`config.mk`:
```
export PLATFORM = ihp-sg13g2
export DESIGN_NAME = store_merge_unit
export DESIGN_NICKNAME = d
export VERILOG_FILES = /design/src/rtl/store_merge_unit.sv
export SDC_FILE = /design/constraint.sdc
export NUM_CORES = 1
export LEC_CHECK = 0
export CORE_UTILIZATION = 50
export CTS_CLUSTER_DIAMETER = 40
export DETAILED_ROUTE_END_ITERATION = 10
export DONT_BUFFER_PORTS = 1
export PLACE_DENSITY_LB_ADDON = 0.1
export SYNTH_ARGS = -nofsm -noshare
export SYNTH_HDL_FRONTEND = slang
export SYNTH_SLANG_ARGS = --single-unit
```
`constraint.sdc`:
```
create_clock -name clk -period 1.5 [get_ports clk]
set_input_delay 0.3 -clock clk [delete_from_list [all_inputs] [get_ports clk]]
set_output_delay 0.3 -clock clk [all_outputs]
set_load 0.1 [all_outputs]
```
`src/rtl/store_merge_unit.sv`:
```
// -----------------------------------------------------------------------------
// store_merge_unit
//
// Write side of the data-memory interface in the memory stage. Aligns store
// data to its little-endian byte lane and drives a word-wide synchronous
// memory. Since the memory has no byte enables, byte and halfword stores run
// a two-cycle read-modify-write:
//   - IDLE: the word is read and the pipeline is stalled.
//   - MERGE: the new lanes are merged into the returned word, which is
//     written back.
// Word stores and load-address passthrough take a single cycle in IDLE.
//
// Optional build macro: STORE_BYTE_ENABLE_EN
//   When defined, the memory honours outMemBe. Every aligned store then
//   completes in one cycle with replicated write data and a lane mask, and
//   the MERGE state is never entered.
//
// Handshake: inMemWrite is a level request that the pipeline holds for as
// long as outStall=1. A request is consumed in the cycle where outStall=0:
//   - directly in IDLE for word or misaligned stores, or
//   - in MERGE for partial stores.
// Inputs are ignored while in MERGE.
//
// Ports:
//   clk, rst       clock (rising edge), synchronous active-high reset
//   inMemWrite     store request
//   inMemRead      load request (address passthrough only)
//   inStoreSize    00 word, 01 byte, 10 halfword, 11 treated as word
//   inAddr         byte address
//   inStoreData    store data, right-justified
//   inMemRd        memory read data, one cycle after address
//   outMemAddr     word address to memory (inAddr[AW+1:2] unless merging)
//   outMemWe       memory write strobe
//   outMemWd       memory write data
//   outMemBe       byte enables (4'hF unless STORE_BYTE_ENABLE_EN)
//   outStall       freeze upstream pipeline registers
//   outMisaligned  address exception pulse, store suppressed
// -----------------------------------------------------------------------------
module store_merge_unit #(
    parameter int AW = 10
) (
    input  logic          clk,
    input  logic          rst,
    input  logic          inMemWrite,
    input  logic          inMemRead,
    input  logic [1:0]    inStoreSize,
    input  logic [31:0]   inAddr,
    input  logic [31:0]   inStoreData,
    input  logic [31:0]   inMemRd,
    output logic [AW-1:0] outMemAddr,
    output logic          outMemWe,
    output logic [31:0]   outMemWd,
    output logic [3:0]    outMemBe,
    output logic          outStall,
    output logic          outMisaligned
);

    localparam logic [0:0] ST_IDLE  = 1'b0;
    localparam logic [0:0] ST_MERGE = 1'b1;

    localparam logic [1:0] SZ_BYTE = 2'b01;
    localparam logic [1:0] SZ_HALF = 2'b10;

    logic [0:0]    state_q, state_d;
    logic [AW-1:0] addr_q,  addr_d;
    logic [1:0]    lane_q,  lane_d;
    logic [1:0]    size_q,  size_d;
    logic [31:0]   data_q,  data_d;

    logic          is_byte, is_half, is_word, misaligned;
    logic [AW-1:0] addr_word;
    logic [1:0]    lane;

    // Loads need only the address; their data is consumed downstream.
    logic unused_inputs;
    assign unused_inputs = ^{inMemRead, inAddr[31:AW+2]};

    assign is_byte    = (inStoreSize == SZ_BYTE);
    assign is_half    = (inStoreSize == SZ_HALF);
    assign is_word    = !is_byte && !is_half;   // 2'b11 behaves as word
    assign lane       = inAddr[1:0];
    assign addr_word  = inAddr[AW+1:2];
    assign misaligned = (is_word && (lane != 2'b00)) || (is_half && lane[0]);

    // Overlay the latched store bytes onto the word returned by memory.
    function automatic logic [31:0] merge_word(
        input logic [31:0] old_word,
        input logic [31:0] data,
        input logic [1:0]  ln,
        input logic [1:0]  sz
    );
        logic [31:0] r;
        r = old_word;
        if (sz == SZ_HALF) begin
            if (ln[1]) r[31:16] = data[15:0];
            else       r[15:0]  = data[15:0];
        end else begin
            r[{ln, 3'b000} +: 8] = data[7:0];
        end
        return r;
    endfunction

    always_comb begin
        state_d       = state_q;
        addr_d        = addr_q;
        lane_d        = lane_q;
        size_d        = size_q;
        data_d        = data_q;
        outMemAddr    = addr_word;
        outMemWe      = 1'b0;
        outMemWd      = 32'h0;
        outMemBe      = 4'hF;
        outStall      = 1'b0;
        outMisaligned = 1'b0;

        if (state_q == ST_IDLE) begin
            // A write takes priority over a simultaneous read.
            if (inMemWrite) begin
                if (misaligned) begin
                    outMisaligned = 1'b1;
                end else if (is_word) begin
                    outMemWe = 1'b1;
                    outMemWd = inStoreData;
                end else begin
`ifdef STORE_BYTE_ENABLE_EN
                    outMemWe = 1'b1;
                    if (is_byte) begin
                        outMemWd = {4{inStoreData[7:0]}};
                        outMemBe = 4'b0001 << lane;
                    end else begin
                        outMemWd = {2{inStoreData[15:0]}};
                        outMemBe = 4'b0011 << lane;
                    end
`else
                    // Read the target word now; write the merged word next cycle.
                    outStall = 1'b1;
                    state_d  = ST_MERGE;
                    addr_d   = addr_word;
                    lane_d   = lane;
                    size_d   = inStoreSize;
                    data_d   = inStoreData;
`endif
                end
            end
        end else begin
            outMemAddr = addr_q;
            outMemWe   = 1'b1;
            outMemWd   = merge_word(inMemRd, data_q, lane_q, size_q);
            state_d    = ST_IDLE;
        end

        // Reset cancels any in-flight merge write and forces idle outputs.
        if (rst) begin
            outMemAddr    = addr_word;
            outMemWe      = 1'b0;
            outMemWd      = 32'h0;
            outMemBe      = 4'hF;
            outStall      = 1'b0;
            outMisaligned = 1'b0;
        end
    end

    always_ff @(posedge clk) begin
        if (rst) begin
            state_q <= ST_IDLE;
            addr_q  <= '0;
            lane_q  <= 2'b00;
            size_q  <= 2'b00;
            data_q  <= 32'h0;
        end else begin
            state_q <= state_d;
            addr_q  <= addr_d;
            lane_q  <= lane_d;
            size_q  <= size_d;
            data_q  <= data_d;
        end
    end

endmodule

```
-- Word-level counts from Yosys, hierarchy flattened
Index checks and enable logic that the tools add are counted.
- bits in registers: 31
- bits of input ports: 102
- output and inout bits: 49
- word-level logic and storage cells: 47
- $add $sub $neg: 1
- equality and inequality tests: 3
- shift operators: 2
- multiplexer cells: 25
- bitwise logic cells: 3
- reductions and logical operators: 8
- operators by type and width (operator ; count):
    two-way mux 32 bit ; 6
    bitwise mux 32 bit ; 1
    two-way mux 16 bit ; 2
    variable shift 8 x 7 -> 32 bit (first input constant) ; 1
    indexed part select 8 x 7 -> 32 bit ; 1
    two-way mux 10 bit ; 2
    two-way mux 1 bit ; 14
    negation 5 -> 7 bit ; 1
    equality test 2 bit (second input constant) ; 2
    AND reduction 4 bit ; 1
    logical AND 1 bit ; 3
    NOT 1 bit ; 3
    equality test 2 x 1 -> 1 bit (second input constant) ; 1
    logical NOT 1 bit ; 2
    nonzero test 2 bit ; 1
    logical OR 1 bit ; 1

-- Logic depth before layout (Yosys ltp)
Gate-level depths: netlist of run 1.
- word-level depth: 9
- mapped depth: 7
- mapped depth without buffers: 4

-- Worst setup path after synthesis of run 1
OpenSTA, ideal clock, no wires.
- path kind: input -> output
- start point: input port rst
- end point: output port outMemWd[10]
- data arrival time: 1.531 ns
- required time: 1.200 ns
- slack: -0.331 ns
- stages: 6
- buffers on the path: 3
- path through: buf_1 -> nor2b_1 -> buf_1 -> buf_1 -> o21ai_1 -> o21ai_1
- longest elaborated chain between the ends: 1
- ends and longest elaborated chain (element ; line ; RTL):
    start, declared ; 43 ; input logic rst,
    two-way mux 32 bit ; 153 ; if (rst) begin
    end, declared ; 52 ; output logic [31:0] outMemWd,
Every way passes these cells.

-- Worst setup path after layout of run 1
- start point: register size_q[0]
- end point: output port outMemWd[4]
- longest elaborated chain between the ends: 4
- ends and longest elaborated chain (element ; line ; RTL):
    start, declared ; 67 ; logic [1:0] size_q, size_d;
    start signal, assigned ; 174 ; size_q <= size_d;
    equality test 2 bit ; 94 ; if (sz == SZ_HALF) begin
    two-way mux 32 bit ; 94 ;
    two-way mux 32 bit ; 116 ; if (state_q == ST_IDLE) begin
    two-way mux 32 bit ; 153 ;
Every way passes these cells.

==> results.cfg, run 1 <==
[grt]
grt_max_degree = 61
grt-ovfl-total = 0
globalRouteTotalUtil_pct = 9.46
antenna_found_initial = 0
first_global_vias = 2786
grt_pass1_wl_um = 20000

[timing]
tns_ps = -41.8
period_minus_slack_ps = 1520
setup_ws_ps = -15.4
finalCritPeriodShare_pct = 101
finalSetupViolCount = 6
fmax_mhz = 660
fanout_violations = 0
rsz0062_at_grt = yes
drv_slew = 0
clock_skew_ps = 3.77
max_slew_margin_pct = 90.9
final-hold-violation-count = 0
worst_pin_slew_ps = 227

[synthesis]
synth_ff_type = dfrbpq_1
yosysSeqAreaShare_pct = 28.5
synth_cells = 370
synthMostInstantiatedCell = nor2b_1
synth_top_area_share_pct = 28.5
synth_cell_types = 27
yosys-top-cells-area = dfrbpq_1 (29%), mux2_1 (18%), nor2b_1 (9.4%)
synth.top_cells.by_count = nor2b_1 (55), mux2_1 (54), nand3_1 (50)
yosys_warnings = 1
syn_area_per_cell_um2 = 14.4
netlist_area_um2 = 5320
ys_ff_latch = 31
synth_area_leader_cell = dfrbpq_1

[outcome]
status = finished, violations left
violations = setup timing

[detailed_routing]
drcViolationCount = 0
vias = 2875
via_per_inst = 6.08
ant_nets = 0
drtIter0Drc = 218
dr.pass1.iters = 4
routedWlPerCell_um = 29.8
wirelength_um = 14100

[floorplan]
io_pins = 151
die_x_um = 138
chipHeight_um = 138
well_tap_count = 0
start_util_pct = 52.7
rows = 26
coreArea_um2 = 10100
dieArea_um2 = 19100

[setup_path]
crit_required_ps = 1200
cp_max_fo = 8
cp_slowest_cell = dfrbpq_2
critPathArrivalTime_ps = 1220
start_kind = flop
crit_buf_inv = 3
crit_family = buffers and inverters
end_kind = output port
critical_path.max_stage_delay_ps = 210
crit_chain = nand2b_1, buf_2, a21oi_2, buf_8, nand3_1, nand3_1, buf_8
setup.worst_path.class = reg -> out

[clock_network]
cts_tree = done
path_clk_slew_ps = 40
cts_buffers = 9
cts-root-buf = buf_4
clock_latency_ps = 220
cts.sinks = 31
htree_levels = 3
cts_max_path_buffers = 2
hold_buffers = 0

[place]
placed_area_um2 = 6560
place_inst = 449
globalplace.congestion = 0.542
hpwl_um = 10900
io_buffers = 0

[pwr]
p_per_area_nw_per_um2 = 294
ir_worst_vdd_v = 0.00327
p_switching_uw = 519
internal_power_mw = 1.62
power_leakage_nw = 252
p_seq_share_pct = 55.5
clock_power_share_pct = 19.7
p_comb_share_pct = 24.8
switching_share_pct = 24.2

[hold_path]
min_path_type = in -> reg

[layout]
multiInputGateArea_um2 = 3350
layout.cells.non_filler = 473
fillerInstances = 462
synthToLayoutAreaGrowth_pct = 36.9
n_antenna_cell = 0
drive_above_1_share_pct = 30.9
fin_area_um2 = 7290
regArea_um2 = 1530
nNetsFinal = 576

[job]
cap_violations = 0
==> metrics by stage <==
stage | power, mW | hold slack [ps] | util (%) | setup WS [ps]
5_1_grt | 2.21 | 129 | 72.2 | -99.8
3_5_place_dp | 1.67 | 339 | 65.0 | 41.3
4_1_cts | 2.11 | 147 | 68.2 | -19.1
2_1_floorplan | 1.59 | 298 | - | -204
3_3_place_gp | 1.66 | 323 | 65.0 | 51.3
6_report | 2.14 | 145 | 72.2 | -15.4
==> final cells by class <==
cell class,count,area share [%]
multi-input combinational,294,46.0
timing repair buffer,98,27.2
sequential,31,21.0
tie,35,3.48
clock buffer,9,1.79
inverter,5,0.473
clock inverter,1,0.0747
==> power by group through the flow <==
stage / clock, mW / combinational, mW / sequential, mW
global route: 0.466 / 0.556 / 1.19
detailed placement: 0 / 0.472 / 1.20
finish: 0.421 / 0.531 / 1.19
CTS: 0.430 / 0.494 / 1.19
global placement: 0 / 0.465 / 1.20
floorplan: 0 / 0.403 / 1.19
==> registers in the layout (all words and copies together) (netlist names) <==
name / cells
size_q: 2
state_q: 1
addr_q: 10
lane_q: 2
data_q: 16
==> layout by cell type, fill, tap and decap left out, types with 6 or more instances in the layout <==
cell,n
tiehi,35
buf_16,10
a21o_1,8
nor2_1,14
o21ai_1,32
nand3_1,50
nand2b_1,6
nand2_1,10
mux2_1,54
buf_8,49
dfrbpq_1,26
nor2b_1,53
a21oi_2,7
buf_2,15
a21o_2,7
a21oi_1,6
nand2_2,26
buf_4,18
a221oi_1,7
buf_1,15
==> cell families (layout without fill, tap and decap cells) <==
logic type	Yosys count	count (layout)	share of synthesized area, %
buf+inv	44	113	9.82
flops	31	31	28.5
mux	54	54	18.4
xor+xnor	1	1	0.273
other cells	1	35	0.136
simple gates	171	171	29.5
compound gates	68	68	13.4
==> worst paths after layout <==
kind | from | to | slack, ps | cells after the start
setup / recovery | size_q[0] | outMemWd[4] | -20 | 7
hold / removal | rst | lane_q[1] | 140 | 1
setup reg to reg | state_q | addr_q[5] | 250 | 6
hold reg to reg | size_q[0] | size_q[0] | 340 | 2
==> metal layers <==
| metal | global-route usage, % | up-vias | routed length [um] |
|---|---|---|---|
| Metal5 | 0 | - | 0 |
| Metal4 | 0 | 0 | 507 |
| Metal2 | 24.8 | 1305 | 7690 |
| Metal1 | - | 1468 | - |
| Metal3 | 14.4 | 102 | 5880 |
==> repair_timing <==
| action | 4_1_cts | 5_1_grt |
|---|---|---|
| setup buffers | 7 | 7 |
| gates resized for setup | 25 | 50 |
| endpoints found under the setup margin | 40 | 40 |
| pin swaps | 7 | 28 |
Power figures use the tool's default switching activity.
==> inputs of run 2 (changes only) <==
Settings changed: PLACE_DENSITY set to 0.66, PLACE_DENSITY_LB_ADDON 0.1 to unset.
Clock period 1.5 ns to 1.4 ns, I/O delays scaled along.
==> run 2 against run 1 <==
The run still ends with setup timing unresolved. Via count down 0.80%. Flip-flop and latch count unchanged. Sequential share of layout area fell by 0.66 points. Routed wire length fell by 1.4%. Hold slack lost 29 ps. Critical path depth unchanged. Clock-buffer cell count unchanged. First-iteration DRC count down 7.8%. Clock power rose by 5.7%. Combinational power rose by 9.2%.
==> results.cfg, run 2 (synthesis gave the netlist of run 1 again) <==
[outcome]
status = finished, violations left
violations = setup timing

[layout]
layout_common_cells = mux2_1 (54), nor2b_1 (53), buf_8 (51), nand3_1 (50), tiehi (35)
top_register = data_q
layout.cells.non_filler = 484
largest_reg_flops = 16
fin_area_um2 = 7520
synthToLayoutAreaGrowth_pct = 41.2
nNetsFinal = 587
n_antenna_cell = 0
layout_commonest_cell = mux2_1
drive_above_1_share_pct = 30.2
reg.largest.list = data_q (16), addr_q (10)
fin_util_pct = 74.5

[setup_path]
r2r-start = state_q
rrSetupSlack_ps = 330
end_kind = output port
crit_required_ps = 1120
worstReg2RegEnd = addr_q[4]
start_kind = flop
critPathArrivalTime_ps = 1230
setup.worst_path.class = reg -> out
reg2reg_depth = 5
cp_max_fo = 6

[floorplan]
chipHeight_um = 138
rows = 26
coreArea_um2 = 10100
io_pins = 151
start_util_pct = 52.7
well_tap_count = 0
die_x_um = 138
dieArea_um2 = 19100

[hold_path]
holdPathStages = 1
hold_start = rst
min_to = lane_q[1]
min_path_type = in -> reg

[pwr]
power_leakage_nw = 244
p_per_area_nw_per_um2 = 305
ir_worst_vdd_v = 0.00508
power_mw = 2.30

[place]
pre_cts_ws_ps = -31.3
hpwl_um = 10800
place_inst = 452
globalplace.congestion = 0.598
placed_area_um2 = 6660
io_buffers = 0

[clock_network]
cts_buffers = 9
path_clk_slew_ps = 40
clock_latency_ps = 220
cts_tree = done
cts.sinks = 31
htree_levels = 3
cts_max_path_buffers = 2
cts-root-buf = buf_4
hold_buffers = 0

[detailed_routing]
ant_nets = 0
routedWlPerCell_um = 28.7
drcViolationCount = 0
wirelength_um = 13900
drtIter0Drc = 201
via_per_inst = 5.89
vias = 2852
dr.pass1.iters = 4

[timing]
final-hold-violation-count = 0
rsz0062_at_grt = yes
fmax_mhz = 663
drv_slew = 0
hold_ws_ps = 116
setup_ws_ps = -108
worst_pin_slew_ps = 249
max_slew_margin_pct = 90.1
finalSetupViolCount = 41
finalCritPeriodShare_pct = 108
clock_skew_ps = 3.26
tns_ps = -3210
fanout_violations = 0
period_minus_slack_ps = 1510

[grt]
antenna_found_initial = 0
grt-ovfl-total = 0
globalRouteTotalUtil_pct = 9.56
grt_max_degree = 61
grt_pass1_wl_um = 20300
first_global_vias = 2802

[job]
cap_violations = 0
-- run 2: worst max-delay path by stage --
stage                     slack (ps)      start           end  cells past startpoint
after global placement            -6        rst   outMemWd[0]                      7
after detailed placement         -30        rst   outMemWd[0]                      7
after floorplan                 -260        rst  outMemWd[10]                      6
after global routing            -200    state_q   outMemWd[4]                      8
after CTS                       -120    state_q   outMemWd[4]                      8
final                           -110  size_q[0]   outMemWd[8]                      7
-- run 2: repair_timing --
action,4_1_cts,5_1_grt
endpoints found under the setup margin,42,42
pin swaps,22,8
gates resized for setup,53,20
setup buffers,13,10
-- run 2: final cells by class --
class                   count  area [um2]
clock buffers               9         131
tie cells                  35         254
repair buffers            109        2250
clock inverters             1        5.44
flip-flops and latches     31        1530
multi-input cells         294        3320
fillers                   456        2580
inverters                   5        29.0
-- run 2: power by group --
group	switching, mW	internal (mW)
Clock	0.208	0.237
Combinational	0.316	0.264
Sequential	0.0227	1.25
Total	0.547	1.75
-- run 2: per-layer routing --
metal	wire (um)	track usage [%]	part of all wire, %	up-vias
Metal3	6290	15.6	45	77
Metal4	517	0.0487	3.7	0
Metal5	0	0	0	-
Metal1	-	-	-	1495
Metal2	7070	23.6	51	1280
-- run 2: critical path, cell delays in order, from the launching register on --
cell	delay [ps]
dfrbpq_2	180
buf_1	80
buf_1	90
nor2b_2	100
buf_2	160
nor2_1	60
o21ai_1	170
buf_8	160
